===== config.mk =====
export PLATFORM = ihp-sg13g2
export DESIGN_NAME = adder_arbiter_flat
export DESIGN_NICKNAME = d
export VERILOG_FILES = /design/src/rtl/adder_arbiter_pkg.sv /design/src/rtl/adder_arbiter_if.sv /design/src/rtl/adder_arbiter_rr.sv /design/src/rtl/adder_arbiter.sv /design/src/flat_wrapper.sv
export SDC_FILE = /design/constraint.sdc
export NUM_CORES = 1
export LEC_CHECK = 0
export BUFFER_PORTS_ARGS = -buffer_cell sg13g2_buf_4
export CAP_MARGIN = 20
export CORE_MARGIN = 20
export CORE_UTILIZATION = 35
export DETAILED_ROUTE_END_ITERATION = 8
export PLACE_DENSITY = 0.66
export SYNTH_ARGS = -nofsm -noshare
export SYNTH_HDL_FRONTEND = slang
export SYNTH_SLANG_ARGS = --single-unit

===== constraint.sdc =====
create_clock -name clk -period 1.9 [get_ports clk]
set_input_delay 0.285 -clock clk [delete_from_list [all_inputs] [get_ports clk]]
set_output_delay 0.285 -clock clk [all_outputs]
set_load 0.01 [all_outputs]

===== src/rtl/adder_arbiter_pkg.sv =====
// adder_arb_pkg: shared types and helpers for the adder_arbiter block.
//   state_t  - sequencer states (IDLE, RUN, DONE)
//   cnt_w()  - chunk-counter width, $clog2(chunks) but never below 1 bit
package adder_arb_pkg;

  typedef enum logic [1:0] {
    IDLE = 2'd0,
    RUN  = 2'd1,
    DONE = 2'd2
  } state_t;

  function automatic int cnt_w(input int chunks);
    return (chunks > 1) ? $clog2(chunks) : 1;
  endfunction

endpackage


===== src/rtl/adder_arbiter_if.sv =====
// adder_arbiter_if: request, response and shared-adder signals of the
// adder_arbiter block.
//   req_valid/req_ready/req_a/req_b/req_cin : per-requester wide add requests,
//                                             requester i at [i*WIDE +: WIDE]
//   rsp_valid/rsp_ready/rsp_id/rsp_sum/rsp_cout/rsp_ovf : result channel
//   add_a/add_b/add_cin -> adder, add_sum/add_cout <- adder (combinational)
// Modports: slave = the arbiter, master = clients plus the adder instance.
interface adder_arbiter_if #(
  parameter int NUM_REQ   = 3,
  parameter int BIT_WIDTH = 4,
  parameter int CHUNKS    = 4
);
  localparam int WIDE = CHUNKS * BIT_WIDTH;
  localparam int IDW  = $clog2(NUM_REQ);

  logic [NUM_REQ-1:0]      req_valid;
  logic [NUM_REQ-1:0]      req_ready;
  logic [NUM_REQ*WIDE-1:0] req_a;
  logic [NUM_REQ*WIDE-1:0] req_b;
  logic [NUM_REQ-1:0]      req_cin;

  logic                    rsp_valid;
  logic                    rsp_ready;
  logic [IDW-1:0]          rsp_id;
  logic [WIDE-1:0]         rsp_sum;
  logic                    rsp_cout;
  logic                    rsp_ovf;

  logic [BIT_WIDTH-1:0]    add_a;
  logic [BIT_WIDTH-1:0]    add_b;
  logic                    add_cin;
  logic [BIT_WIDTH-1:0]    add_sum;
  logic                    add_cout;

  modport slave (
    input  req_valid, req_a, req_b, req_cin, rsp_ready, add_sum, add_cout,
    output req_ready, rsp_valid, rsp_id, rsp_sum, rsp_cout, rsp_ovf,
           add_a, add_b, add_cin
  );

  modport master (
    output req_valid, req_a, req_b, req_cin, rsp_ready, add_sum, add_cout,
    input  req_ready, rsp_valid, rsp_id, rsp_sum, rsp_cout, rsp_ovf,
           add_a, add_b, add_cin
  );

endinterface


===== src/rtl/adder_arbiter_rr.sv =====
// rr_arbiter: combinational round-robin picker.
//   req_i  - request vector
//   ptr_i  - highest-priority index this cycle
//   en_i   - grant allowed
//   gnt_o  - one-hot grant (zero when disabled or no request)
//   id_o   - encoded grant index (0 when no grant)
module rr_arbiter #(
  parameter int NUM_REQ = 3,
  parameter int IDW     = $clog2(NUM_REQ)
) (
  input  logic [NUM_REQ-1:0] req_i,
  input  logic [IDW-1:0]     ptr_i,
  input  logic               en_i,
  output logic [NUM_REQ-1:0] gnt_o,
  output logic [IDW-1:0]     id_o
);

  always_comb begin
    int   idx;
    logic found;
    idx   = 0;
    found = 1'b0;
    gnt_o = '0;
    id_o  = '0;
    if (en_i) begin
      // Scan ptr, ptr+1, ... wrapping; first requester seen wins.
      for (int k = 0; k < NUM_REQ; k++) begin
        idx = int'(ptr_i) + k;
        if (idx >= NUM_REQ) idx = idx - NUM_REQ;
        if (!found && req_i[idx]) begin
          found      = 1'b1;
          gnt_o[idx] = 1'b1;
          id_o       = IDW'(idx);
        end
      end
    end
  end

endmodule


===== src/rtl/adder_arbiter.sv =====
// adder_arbiter: shares one BIT_WIDTH adder between NUM_REQ requesters.
// Each accepted request is a CHUNKS*BIT_WIDTH add, sequenced LSB chunk first
// with the carry chained through a register; the result is held until the
// consumer takes it.
//   clk, rst : clock, asynchronous active-high reset
//   bus      : adder_arbiter_if.slave (requests, response, adder hookup)
// Optional: define ADDER_ARB_SIGNED_OVF_EN to produce a signed-overflow flag
// on rsp_ovf; otherwise rsp_ovf is tied low.
module adder_arbiter
  import adder_arb_pkg::*;
#(
  parameter int BIT_WIDTH = 4,
  parameter int CHUNKS    = 4,
  parameter int NUM_REQ   = 3
) (
  input  logic            clk,
  input  logic            rst,
  adder_arbiter_if.slave  bus
);

  localparam int WIDE = CHUNKS * BIT_WIDTH;
  localparam int IDW  = $clog2(NUM_REQ);
  localparam int CW   = cnt_w(CHUNKS);

  state_t          state_q;
  logic [IDW-1:0]  rr_ptr_q;
  logic [CW-1:0]   cnt_q;
  logic            carry_q;
  logic [WIDE-1:0] a_q, b_q, res_q;
  logic            cin_q;
  logic [IDW-1:0]  id_q;

  logic [NUM_REQ-1:0] gnt;
  logic [IDW-1:0]     gnt_id;
  logic               run;

  // Gating with rst keeps req_ready low while reset is held even though
  // the grant path is combinational.
  rr_arbiter #(.NUM_REQ(NUM_REQ), .IDW(IDW)) u_rr (
    .req_i (bus.req_valid),
    .ptr_i (rr_ptr_q),
    .en_i  ((state_q == IDLE) && !rst),
    .gnt_o (gnt),
    .id_o  (gnt_id)
  );

  assign run           = (state_q == RUN);
  assign bus.req_ready = gnt;
  assign bus.add_a     = run ? a_q[cnt_q*BIT_WIDTH +: BIT_WIDTH] : '0;
  assign bus.add_b     = run ? b_q[cnt_q*BIT_WIDTH +: BIT_WIDTH] : '0;
  assign bus.add_cin   = run && ((cnt_q == '0) ? cin_q : carry_q);

  assign bus.rsp_valid = (state_q == DONE);
  assign bus.rsp_id    = id_q;
  assign bus.rsp_sum   = res_q;
  assign bus.rsp_cout  = carry_q;

  always_ff @(posedge clk or posedge rst) begin
    if (rst) begin
      state_q  <= IDLE;
      rr_ptr_q <= '0;
      cnt_q    <= '0;
      carry_q  <= 1'b0;
      a_q      <= '0;
      b_q      <= '0;
      res_q    <= '0;
      cin_q    <= 1'b0;
      id_q     <= '0;
    end else begin
      case (state_q)
        IDLE: if (|gnt) begin
          a_q     <= bus.req_a[gnt_id*WIDE +: WIDE];
          b_q     <= bus.req_b[gnt_id*WIDE +: WIDE];
          cin_q   <= bus.req_cin[gnt_id];
          id_q    <= gnt_id;
          cnt_q   <= '0;
          state_q <= RUN;
        end
        RUN: begin
          res_q[cnt_q*BIT_WIDTH +: BIT_WIDTH] <= bus.add_sum;
          carry_q <= bus.add_cout;
          cnt_q   <= cnt_q + 1'b1;
          if (cnt_q == CW'(CHUNKS - 1)) state_q <= DONE;
        end
        DONE: if (bus.rsp_ready) begin
          state_q  <= IDLE;
          rr_ptr_q <= (id_q == IDW'(NUM_REQ - 1)) ? '0 : id_q + 1'b1;
        end
        default: state_q <= IDLE;
      endcase
    end
  end

`ifdef ADDER_ARB_SIGNED_OVF_EN
  logic ovf_q;

  // Sampled on the last chunk, whose adder sum carries the wide sign bit.
  always_ff @(posedge clk or posedge rst) begin
    if (rst) begin
      ovf_q <= 1'b0;
    end else if (run && (cnt_q == CW'(CHUNKS - 1))) begin
      ovf_q <= (a_q[WIDE-1] == b_q[WIDE-1]) &&
               (bus.add_sum[BIT_WIDTH-1] != a_q[WIDE-1]);
    end
  end

  assign bus.rsp_ovf = ovf_q;
`else
  assign bus.rsp_ovf = 1'b0;
`endif

endmodule


===== src/flat_wrapper.sv =====
// flat-port wrapper written by rule: the top's interface ports become plain ports
module adder_arbiter_flat import adder_arb_pkg::*;
#(
  parameter int BIT_WIDTH = 4,
  parameter int CHUNKS    = 4,
  parameter int NUM_REQ   = 3
)
  (clk, rst, bus_req_valid, bus_req_a, bus_req_b, bus_req_cin, bus_rsp_ready, bus_add_sum, bus_add_cout, bus_req_ready, bus_rsp_valid, bus_rsp_id, bus_rsp_sum, bus_rsp_cout, bus_rsp_ovf, bus_add_a, bus_add_b, bus_add_cin);
  adder_arbiter_if #(.NUM_REQ(NUM_REQ), .BIT_WIDTH(BIT_WIDTH), .CHUNKS(CHUNKS)) bus_i ();
  input  logic clk;
  input  logic rst;
  input wire logic [$bits(bus_i.req_valid)-1:0] bus_req_valid;
  input wire logic [$bits(bus_i.req_a)-1:0] bus_req_a;
  input wire logic [$bits(bus_i.req_b)-1:0] bus_req_b;
  input wire logic [$bits(bus_i.req_cin)-1:0] bus_req_cin;
  input wire logic [$bits(bus_i.rsp_ready)-1:0] bus_rsp_ready;
  input wire logic [$bits(bus_i.add_sum)-1:0] bus_add_sum;
  input wire logic [$bits(bus_i.add_cout)-1:0] bus_add_cout;
  output wire logic [$bits(bus_i.req_ready)-1:0] bus_req_ready;
  output wire logic [$bits(bus_i.rsp_valid)-1:0] bus_rsp_valid;
  output wire logic [$bits(bus_i.rsp_id)-1:0] bus_rsp_id;
  output wire logic [$bits(bus_i.rsp_sum)-1:0] bus_rsp_sum;
  output wire logic [$bits(bus_i.rsp_cout)-1:0] bus_rsp_cout;
  output wire logic [$bits(bus_i.rsp_ovf)-1:0] bus_rsp_ovf;
  output wire logic [$bits(bus_i.add_a)-1:0] bus_add_a;
  output wire logic [$bits(bus_i.add_b)-1:0] bus_add_b;
  output wire logic [$bits(bus_i.add_cin)-1:0] bus_add_cin;
  assign bus_i.req_valid = bus_req_valid;
  assign bus_i.req_a = bus_req_a;
  assign bus_i.req_b = bus_req_b;
  assign bus_i.req_cin = bus_req_cin;
  assign bus_i.rsp_ready = bus_rsp_ready;
  assign bus_i.add_sum = bus_add_sum;
  assign bus_i.add_cout = bus_add_cout;
  assign bus_req_ready = bus_i.req_ready;
  assign bus_rsp_valid = bus_i.rsp_valid;
  assign bus_rsp_id = bus_i.rsp_id;
  assign bus_rsp_sum = bus_i.rsp_sum;
  assign bus_rsp_cout = bus_i.rsp_cout;
  assign bus_rsp_ovf = bus_i.rsp_ovf;
  assign bus_add_a = bus_i.add_a;
  assign bus_add_b = bus_i.add_b;
  assign bus_add_cin = bus_i.add_cin;
  adder_arbiter #(.BIT_WIDTH(BIT_WIDTH), .CHUNKS(CHUNKS), .NUM_REQ(NUM_REQ)) u_core (.clk(clk), .rst(rst), .bus(bus_i));
endmodule

After elaboration in Yosys (flattened, before gate mapping)
Index checks and enable logic that the tools add are counted.

Register bits after elaboration: 58. Input bits: 110.

Multiplexer cells: 48. Shifts and indexed selects: 6. Equality and inequality tests: 7. Add/sub/neg operators: 8. Bitwise gates (word level): 2. $lt $le $gt $ge: 10. Reductions and logical operators: 18.

Operators with widths (count): $mux 32 (6); $ge 32x1->1 const B (3); $lt 32x4->1 const B (3); $shiftx 48x7->16 (2); $neg 4->34 (1); $shift 4x34->16 const A (1); $shiftx 4x34->16 (1); $shiftx 16x5->4 (2); $mux 2 (9); $mux 3 (6); $bwmux 16 (1); $mux 1 (15); $bmux 1 s2 (4); $mux 4 (2); $sub 3x2->4 const B (2); $logic_and 1x1->1 (7); $demux 1 s2 (3); $eq 2x2->1 const B (3); $ge 3x2->1 const B (2); $ne 2x2->1 const B (3); $or 3x3->3 (2); $pmux 2 s3 (1); $reduce_and 2->1 (3); $add 2x1->2 const B (2); 12 further kinds (15).

Depth between registers and ports, before layout
Gate-level depths: netlist of run 1.

Depth in word-level cells: 19. Gate-level depth with buffers: 7.

Hierarchy
Synthesis of run 1 repeated with hierarchy kept, for this count alone.

Cells, all modules: 300. Area, all modules: 6669.7 µm².

By module, submodules not included: adder_arbiter (cells each 284, times used 1, area each 6526.4 µm², seq. area each 2841.4 µm²); rr_arbiter (cells each 16, times used 1, area each 143.3 µm², seq. area each 0.0 µm²).

Least setup slack after synthesis of run 1
OpenSTA, ideal clock, no wires.

Path kind: input -> output. Start: input port rst. End: output port bus_req_ready[0]. Arrival time: 0.852 ns. Slack: 0.763 ns. Cell stages on the path: 5. Data required time: 1.615 ns. Path through: nor3_2 -> nand2_1 -> a221oi_1 -> buf_8 -> buf_8.

Longest elaborated chain between the ends: 3.

RTL lines: from (decl) (line flat_wrapper.sv:11) `input logic rst;`; $logic_not 1->1 (no line); $logic_and 1x1->1 (line adder_arbiter.sv:42) `.en_i ((state_q == IDLE) && !rst),`; $mux 3 (line adder_arbiter_rr.sv:25) `if (en_i) begin`; to (decl) (line flat_wrapper.sv:19) `output wire logic [$bits(bus_i.req_ready)-1:0] bus_req_ready;`.

Every way passes these cells.

Final worst setup path of run 1
Start: register u_core.rr_ptr_q[0]. End: output port bus_req_ready[1].

Longest elaborated chain between the ends: 16. Elaborated cells on any way between the ends: 54. Classes of those cells: 5 x add/sub; 9 x order compare; 31 x mux; 2 x bitwise; 7 x reduce/logical.

RTL lines: from (decl) (line adder_arbiter.sv:26) `logic [IDW-1:0] rr_ptr_q;`; from (signal assigned) (line adder_arbiter.sv:87) `rr_ptr_q <= (id_q == IDW'(NUM_REQ - 1)) ? '0 : id_q + 1'b1;`; parallel branches: the longest is 14 deep, another holds $ge 32x1->1; $mux 3 * (line adder_arbiter_rr.sv:30) `if (!found && req_i[idx]) begin`; $mux 3 * (line adder_arbiter_rr.sv:25).

Mark *: on every way between the ends. The select of a mux whose other input is x is not followed.

==> reports/metrics.cfg, run 1 <==
[run_status]
status = complete, but fails checks
violations = max-fanout violations

[timing]
setup_viol = 0
relSlewSlack = 0.833
drv_fanout = 1
rsz0062_at_grt = no
fin_ws_ns = 0.284
setup_tns_ns = 0
final_max_slew_viol_count = 0
finalCritPeriodShare = 0.851
tightestPinTransition_ns = 0.418
final_hold_viol_count = 0
finClkSkew_ns = 0.00164
max_freq_ghz = 0.619
min_period_ns = 1.62

[worst_hold_path]
hold_end = u_core.a_q[9]
hold_depth = 3
hp-start = bus_req_a[9]
hp-class = input port to register

[cts]
clk_pin_slew_worst_paths_ns = 0.03
htree_num_levels = 4
clock_latency_ns = 0.33
postCtsSetupBuffers = 0
cts_buffers = 17
clkSinkCount = 58
clk_path_buf_depth = 2
root_buffer = buf_4
cts_resized = 0
hold_buffers = 0
cts_tree = done

[placement]
placed_area_mm2 = 0.00772
gp_congestion = 0.573
io_buffers = 141
post-place-cells = 463
place_worst_setup_slack_ns = 0.381
post-dp-hpwl_mm = 12.7

[critical_path]
rr_worst_depth = 7
start_kind = register
critPathMaxFanout = 8
reg2reg_slack_ns = 0.50
crit_type = register to primary output
end_kind = primary output
rr_startpoint = u_core.state_q[1]
cp.required_ns = 1.62
reg2reg_to = u_core.b_q[10]
arrival_ns = 1.33

[drt]
viasPerCell = 5.85
dr.first_iter.drc_count = 128
routedWlPerCell_um = 31.1
drt-metal2-wl_mm = 7.99
post-route-drc-count = 0
routed.top_layer = Metal4
wl_metal4_um = 243
dr_wl_metal3_mm = 6.86
ant_nets = 0
firstDrtPassIters = 4
wl_mm = 15.1
vias = 2844

[layout]
drive_above_1_share = 0.350
fin_cells = 486
layout-area-overhead-vs-synth_pct = 42.7
fill_cells = 892
antennaDiodeCount = 0
ff_latch_area_mm2 = 0.00284
multi_input_area_mm2 = 0.00236
final_area_mm2 = 0.00814
nets = 592

[pwr]
ir_drop_v = 0.00974
swShare = 0.256
power.internal_mw = 4.17
pwr-share-clk = 0.179
power.switching_mw = 1.44
p_per_area_mw_per_mm2 = 689
p_leak_nw = 552
pwr-share-seq = 0.478
combinationalPowerShare = 0.342
p_total_mw = 5.61

[run]
max_cap_viol_count = 0

[yosys]
synthSimpleGateAreaFrac = 0.0941
yosys.cell_types.count = 27
yosys.area.top_type = dfrbpq_1
synthTopCellsByCount = dfrbpq_1 (58), o21ai_1 (48), a22oi_1 (46)
synth_comb_area_leader = compound AO/OA/AOI/OAI gates
yosysWarnings = 1
synthCells = 299
syn_nets = 409
syn_area_per_cell_um2 = 19.1
synthXorXnorAreaFrac = 0
ys_seq_area_frac = 0.498
synth-seq-cells = 58
synth_area_mm2 = 0.00571
ys_top_cells_by_area = dfrbpq_1 (50%), a22oi_1 (8.7%), o21ai_1 (7.6%)
yosys.cell_count.top_type = dfrbpq_1
ys.flop_type = dfrbpq_1
yosysTopAreaCellShare = 0.498
synth_compound_area_frac = 0.211
muxShareOfSynthArea = 0.108

[floorplanning]
dieArea_mm2 = 0.0281
core-area_mm2 = 0.0159
die_x_um = 168
io-pin-count = 143
num_tap_cells = 0
core.rowCount = 33
start_util = 0.360
die_h_um = 168

[grt]
grt_max_degree = 17
grt_pass1_vias = 3064
grtUsageTotal = 0.0745
antenna_found_initial = 0
grt.overflow.total = 0
grt_first_pass_wirelength_mm = 22.8

-- final cells by class --
cell class                 count  share of cell area
multi-input combinational    200               0.290
inverter                      14             0.00936
clock inverter                 6             0.00401
timing repair buffer         190               0.299
tie                            1            0.000891
clock buffer                  17              0.0481
sequential                    58               0.349
-- routing by layer --
metal,vias up,GRT usage
Metal2,1266,0.186
Metal3,41,0.120
Metal5,-,0
Metal1,1537,-
Metal4,0,0
-- cell families after synthesis --
| kind of cell | count (synthesis) |
|---|---|
| AO/OA/AOI/OAI | 114 |
| buffers and inverters | 40 |
| AND/OR/NAND/NOR | 61 |
| multiplexers | 25 |
| other | 1 |
| flip-flops | 58 |
-- critical path, stage by stage, from the launching register on --
cell and delay, ns:
dfrbpq_1 0.24, nor2b_1 0.07, o21ai_1 0.13, and3_1 0.30, and2_1 0.16, buf_4 0.10
-- power groups by stage --
stage                     Combinational, mW  Sequential, mW  Clock, mW
after global routing                   2.10            2.73       1.08
after detailed placement               1.93            2.70          0
after CTS                              1.94            2.69       1.03
after global placement                 1.90            2.69          0
after floorplan                        1.20            2.64          0
final                                  1.92            2.68       1.01
-- flip-flops by register name (all words and copies together) (netlist names) --
signal / flops
u_core.cin_q: 1
u_core.rr_ptr_q: 2
u_core.b_q: 16
u_core.bus.rsp_sum: 16
u_core.state_q: 2
u_core.bus.rsp_cout: 1
u_core.bus.rsp_id: 2
u_core.cnt_q: 2
u_core.a_q: 16
-- stage by stage --
stage | hold slack (ns) | utilization
after CTS | 0.114 | 0.513
final | 0.127 | 0.513
after global placement | 0.310 | 0.486
after detailed placement | 0.304 | 0.486
after floorplan | 0.286 | -
after global routing | 0.110 | 0.513
-- cell usage in the layout, fill, tap and decap left out --
master / n
and3_1: 2
a21o_1: 5
nor3_2: 2
buf_4: 143
nor3_1: 3
tielo: 1
nor2b_1: 7
buf_2: 5
a21oi_2: 2
a221oi_1: 11
nand2b_1: 6
nor2_1: 22
a21oi_1: 2
mux2_1: 17
o21ai_1: 48
nand3b_1: 1
nand2b_2: 1
buf_1: 42
buf_8: 17
or2_1: 1
nand3_1: 2
a22oi_1: 46
nand2_1: 4
dfrbpq_1: 58
mux4_1: 8
and2_1: 10
inv_1: 20
-- worst max path at each step --
| stage | cells past startpoint | start | to |
|---|---|---|---|
| 6_report | 5 | u_core.rr_ptr_q[0] | bus_req_ready[1] |
| 5_1_grt | 5 | u_core.rr_ptr_q[0] | bus_req_ready[1] |
| 4_1_cts | 5 | u_core.rr_ptr_q[0] | bus_req_ready[1] |
| 3_5_place_dp | 8 | rst | u_core.b_q[10] |
| 3_3_place_gp | 8 | rst | u_core.b_q[14] |
| 2_1_floorplan | 1 | rst | u_core.a_q[0] |
No activity file was read; power rests on OpenSTA's default activity.
==> run 2, diff against run 1 <==
--- a/config.mk
+++ b/config.mk
@@ -11,6 +11,7 @@
 export CORE_UTILIZATION = 35
 export DETAILED_ROUTE_END_ITERATION = 8
 export PLACE_DENSITY = 0.66
+export REMOVE_ABC_BUFFERS = 1
 export SYNTH_ARGS = -nofsm -noshare
 export SYNTH_HDL_FRONTEND = slang
 export SYNTH_SLANG_ARGS = --single-unit
==> reports/metrics.cfg, run 2 (synthesized netlist as in run 1, its figures left out) <==
[layout]
drive_above_1_share = 0.347  ; -0.00316
finish.utilization = 0.507  ; -0.00640
final_area_mm2 = 0.00804  ; -1.2%
antennaDiodeCount = 0  ; unchanged
layout-area-overhead-vs-synth_pct = 40.9
layout_commonest_cell = buf_4
nets = 582  ; -1.7%
final_cell_mix = buf_4 (142), dfrbpq_1 (58), o21ai_1 (48)

[cts]
root_buffer = buf_4
clock_latency_ns = 0.33  ; about the same
clkSinkCount = 58  ; unchanged
hold_buffers = 0  ; unchanged
postCtsSetupBuffers = 0  ; unchanged
cts_tree = done
htree_num_levels = 4  ; unchanged
cts_buffers = 17  ; unchanged
clk_path_buf_depth = 2  ; unchanged
cts_resized = 0  ; unchanged
clk_pin_slew_worst_paths_ns = 0.03  ; about the same

[placement]
gp_congestion = 0.567  ; -1.0%
post-dp-hpwl_mm = 12.8  ; +0.72%
placed_area_mm2 = 0.00762  ; -1.3%
io_buffers = 141  ; unchanged

[run_status]
violations = max-fanout violations
status = complete, but fails checks

[grt]
grt.overflow.total = 0  ; unchanged
antenna_found_initial = 0  ; unchanged
grtUsageTotal = 0.0752  ; +0.000666
grt_max_degree = 17  ; unchanged
grt_pass1_vias = 3088  ; +0.78%
grt_first_pass_wirelength_mm = 23.1  ; +1.2%

[drt]
drt-metal2-wl_mm = 8.27  ; +3.5%
routed.top_layer = Metal4
wl_metal4_um = 249  ; +2.5%
viasPerCell = 6.03  ; +3.0%
routedWlPerCell_um = 32.1  ; +3.4%
vias = 2870  ; +0.91%
dr_wl_metal3_mm = 6.76  ; -1.4%
post-route-drc-count = 0  ; unchanged
ant_nets = 0  ; unchanged
firstDrtPassIters = 5  ; +1
wl_mm = 15.3  ; +1.2%
dr.first_iter.drc_count = 138  ; +7.8%

[worst_hold_path]
hold_depth = 3  ; unchanged
hp-class = input port to register
hold_end = u_core.a_q[1]
hp-start = bus_req_a[1]

[floorplanning]
io-pin-count = 143  ; unchanged
core-area_mm2 = 0.0159  ; unchanged
num_tap_cells = 0  ; unchanged
die_x_um = 168  ; unchanged
dieArea_mm2 = 0.0281  ; unchanged
core.rowCount = 33  ; unchanged
die_h_um = 168  ; unchanged
start_util = 0.360  ; unchanged

[pwr]
ir_drop_v = 0.0136  ; +40%
combinationalPowerShare = 0.340  ; -0.002
p_leak_nw = 558  ; +1.1%
power.switching_mw = 1.41  ; -2.1%
pwr-share-seq = 0.481  ; +0.003
pwr-share-clk = 0.180  ; about the same
swShare = 0.253  ; -0.00301
power.internal_mw = 4.15  ; -0.54%
p_per_area_mw_per_mm2 = 691  ; +0.31%

[critical_path]
start_kind = register
rr_startpoint = u_core.rr_ptr_q[1]
crit_type = register to primary output
rr_worst_depth = 7  ; unchanged
critPathMaxFanout = 7  ; -1
reg2reg_to = u_core.a_q[12]
cp.required_ns = 1.62  ; about the same
arrival_ns = 1.35  ; +0.02 ns
end_kind = primary output
reg2reg_slack_ns = 0.50  ; about the same

[timing]
tightestPinTransition_ns = 0.429  ; +0.0116 ns
drv_fanout = 1  ; unchanged
final_max_slew_viol_count = 0  ; unchanged
max_freq_ghz = 0.611  ; -1.3%
min_period_ns = 1.64  ; +0.0205 ns
finClkSkew_ns = 0.00230  ; +0.000668 ns
final_hold_viol_count = 0  ; unchanged
finalCritPeriodShare = 0.861  ; +0.0108
relSlewSlack = 0.829  ; -0.00462
setup_viol = 0  ; unchanged
rsz0062_at_grt = no

[run]
max_cap_viol_count = 0  ; unchanged

==> run 2: cell count changes in the layout (fill, tap and decap cells not counted) <==
cell / change
buf_4: -1
buf_1: -5
buf_2: -3
buf_8: -1
==> run 2: worst max path at each step <==
stage / start / end / slack [ns] / depth (start not counted)
after floorplan: bus_req_valid[2] / u_core.a_q[15] / -0.09 / 4
after global placement: bus_req_valid[1] / u_core.a_q[0] / 0.46 / 7
after detailed placement: rst / u_core.b_q[1] / 0.40 / 8
after CTS: u_core.state_q[0] / bus_add_a[2] / 0.23 / 4
after global routing: u_core.state_q[0] / bus_add_a[2] / 0.12 / 4
final: u_core.state_q[0] / bus_add_a[2] / 0.26 / 4
==> run 2: layout make-up <==
type	instances	area, um2
fillers	891	7830
flip-flops and latches	58	2840
multi-input cells	200	2360
repair buffers	180	2330
clock buffers	17	392
inverters	14	76.2
clock inverters	6	32.7
tie cells	1	7.26
==> run 2: per-stage QoR <==
| step | hold WS, ns | total power, mW | setup slack [ns] | TNS, ns | instances |
|---|---|---|---|---|---|
| global route | 0.114 | 5.87 | 0.118 | 0 | 476 |
| finish | 0.133 | 5.56 | 0.263 | 0 | 476 |
| CTS | 0.122 | 5.61 | 0.228 | 0 | 476 |
| floorplan | 0.286 | 3.68 | -0.0942 | -3.01 | 273 |
| detailed placement | 0.303 | 4.60 | 0.403 | 0 | 453 |
| global placement | 0.303 | 4.55 | 0.461 | 0 | 453 |
==> run 2: worst max-delay path: stages (launching register included) <==
cell      delay, ns
dfrbpq_1       0.22
nor2b_1        0.33
buf_1          0.24
and2_1         0.14
buf_4          0.10
==> run 2: per-layer routing <==
layer | GRT usage | up-vias
Metal1 | - | 1515
Metal2 | 0.192 | 1308
Metal3 | 0.118 | 47
Metal4 | 0 | 0
Metal5 | 0 | -
==> run 2: power groups by stage <==
stage / clock (mW) / combinational [mW] / sequential, mW
after CTS: 1.02 / 1.92 / 2.68
after floorplan: 0 / 0.981 / 2.70
after detailed placement: 0 / 1.91 / 2.69
final: 0.999 / 1.89 / 2.67
after global routing: 1.08 / 2.07 / 2.72
after global placement: 0 / 1.87 / 2.68
==> run 3, diff against run 2 <==
--- a/config.mk
+++ b/config.mk
@@ -7,6 +7,7 @@
 export LEC_CHECK = 0
 export BUFFER_PORTS_ARGS = -buffer_cell sg13g2_buf_4
 export CAP_MARGIN = 20
+export CORE_ASPECT_RATIO = 1.4
 export CORE_MARGIN = 20
 export CORE_UTILIZATION = 35
 export DETAILED_ROUTE_END_ITERATION = 8
==> reports/metrics.cfg, run 3 (synthesized netlist as in run 1, its figures left out) <==
[run_status]
status = complete, but fails checks
violations = max-fanout violations

[pwr]
ir_drop_v = 0.00489  ; -64%
p_leak_nw = 541  ; -3.1%
p_per_area_mw_per_mm2 = 748  ; +8.2%

[floorplanning]
io-pin-count = 143  ; unchanged
die_h_um = 191  ; +14%
start_util = 0.360  ; +0.000371
die_x_um = 148  ; -12%
core-area_mm2 = 0.0159  ; -0.10%
core.rowCount = 39  ; +18%
num_tap_cells = 0  ; unchanged
dieArea_mm2 = 0.0283  ; +0.52%

[grt]
antenna_found_initial = 0  ; unchanged
grt_pass1_vias = 3059  ; -0.94%
grt_first_pass_wirelength_mm = 22.8  ; -1.5%
grtUsageTotal = 0.0767  ; +0.00152
grt_max_degree = 17  ; unchanged
grt.overflow.total = 0  ; unchanged

[cts]
root_buffer = buf_8
hold_buffers = 0  ; unchanged
clk_path_buf_depth = 2  ; unchanged
clk_pin_slew_worst_paths_ns = 0.03  ; about the same
postCtsSetupBuffers = 0  ; unchanged
cts_resized = 0  ; unchanged
htree_num_levels = 4  ; unchanged
clock_latency_ns = 0.29  ; -0.04 ns
clkSinkCount = 58  ; unchanged
cts_tree = done
cts_buffers = 17  ; unchanged

[drt]
post-route-drc-count = 0  ; unchanged
routedWlPerCell_um = 32.1  ; about the same
firstDrtPassIters = 5  ; unchanged
wl_mm = 15.5  ; +1.3%
dr.first_iter.drc_count = 115  ; -17%
viasPerCell = 5.97  ; -0.97%
ant_nets = 0  ; unchanged
vias = 2878  ; +0.28%

[critical_path]
crit_type = register to primary output
reg2reg_to = u_core.a_q[15]
cp.required_ns = 1.62  ; about the same
reg2reg_slack_ns = 0.46  ; -0.04 ns
rr_worst_depth = 6  ; -1
arrival_ns = 1.40  ; +0.05 ns
start_kind = register
rr_startpoint = u_core.rr_ptr_q[1]
end_kind = primary output
critPathMaxFanout = 8  ; +1

[timing]
drv_fanout = 1  ; unchanged
finClkSkew_ns = 0.00692  ; +0.00462 ns
relSlewSlack = 0.818  ; -0.0107
final_hold_viol_count = 0  ; unchanged
rsz0062_at_grt = no
max_freq_ghz = 0.595  ; -2.6%
final_max_slew_viol_count = 0  ; unchanged
min_period_ns = 1.68  ; +0.0437 ns
tightestPinTransition_ns = 0.456  ; +0.0269 ns
finalCritPeriodShare = 0.884  ; +0.0230
whs_ns = 0.166  ; +0.0335 ns
setup_viol = 0  ; unchanged

[layout]
layout-area-overhead-vs-synth_pct = 48.4
drive_above_1_share = 0.351  ; +0.00398
fill_cells = 867  ; -2.7%
fin_cells = 482  ; +1.3%
final_area_mm2 = 0.00847  ; +5.3%
finish.utilization = 0.534  ; +0.0277
final_cell_mix = buf_4 (145), dfrbpq_1 (58), o21ai_1 (48)
antennaDiodeCount = 0  ; unchanged
nets = 588  ; +1.0%
layout_commonest_cell = buf_4

[run]
max_cap_viol_count = 0  ; unchanged

[worst_hold_path]
hp-class = input port to register
hold_depth = 3  ; unchanged
hp-start = bus_req_a[11]
hold_end = u_core.a_q[11]

[placement]
placed_area_mm2 = 0.00769  ; +0.95%
gp_congestion = 0.596  ; +5.1%
io_buffers = 141  ; unchanged
post-dp-hpwl_mm = 13.0  ; +1.3%
post-place-cells = 459  ; +1.3%

==> run 3: changes by cell type in the layout (fill, tap and decap cells not counted), sizes merged <==
| cell | change |
|---|---|
| buf | +6 |
==> run 3: power by group <==
| group | total [mW] | internal, mW | switching [mW] |
|---|---|---|---|
| combinational | 1.93 | 1.10 | 0.829 |
| clock | 1.73 | 1.27 | 0.464 |
| sequential | 2.68 | 2.44 | 0.235 |
==> run 3: worst max-delay path by stage <==
| stage | startpoint | to | slack [ns] | cells after the start |
|---|---|---|---|---|
| finish | u_core.rr_ptr_q[1] | bus_req_ready[2] | 0.22 | 5 |
| global route | u_core.rr_ptr_q[1] | bus_req_ready[2] | 0.12 | 5 |
| CTS | u_core.rr_ptr_q[1] | bus_req_ready[2] | 0.22 | 5 |
| detailed placement | rst | u_core.b_q[4] | 0.41 | 8 |
| global placement | bus_req_valid[1] | u_core.a_q[3] | 0.48 | 7 |
| floorplan | bus_req_valid[2] | u_core.a_q[15] | -0.09 | 4 |
==> run 3: worst max-delay path: stages (launching register included) <==
cell	delay [ns]
dfrbpq_1	0.22
nor2b_1	0.31
inv_1	0.10
a21oi_2	0.22
and2_1	0.16
buf_4	0.10
==> run 3: layer usage <==
| layer | vias to the layer above | wire, um | track usage |
|---|---|---|---|
| Metal4 | 0 | 270 | 0 |
| Metal1 | 1536 | - | - |
| Metal5 | - | 0 | 0 |
| Metal3 | 42 | 6980 | 0.121 |
| Metal2 | 1300 | 8230 | 0.195 |
==> run 3: cell type report <==
class	count	area, um2	area share
Clock inverter	6	32.7	0.00386
Timing Repair Buffer	186	2410	0.284
Inverter	14	76.2	0.00900
Tie cell	1	7.26	0.000857
Clock buffer	17	749	0.0885
Sequential cell	58	2840	0.335
Multi-Input combinational cell	200	2360	0.278
==> run 3: stage by stage <==
step	setup TNS (ns)	power (mW)	setup slack, ns
after floorplan	-3.01	3.68	-0.0942
after global placement	0	4.59	0.483
after detailed placement	0	4.65	0.409
after CTS	0	6.40	0.217
after global routing	0	6.65	0.121
final	0	6.33	0.220
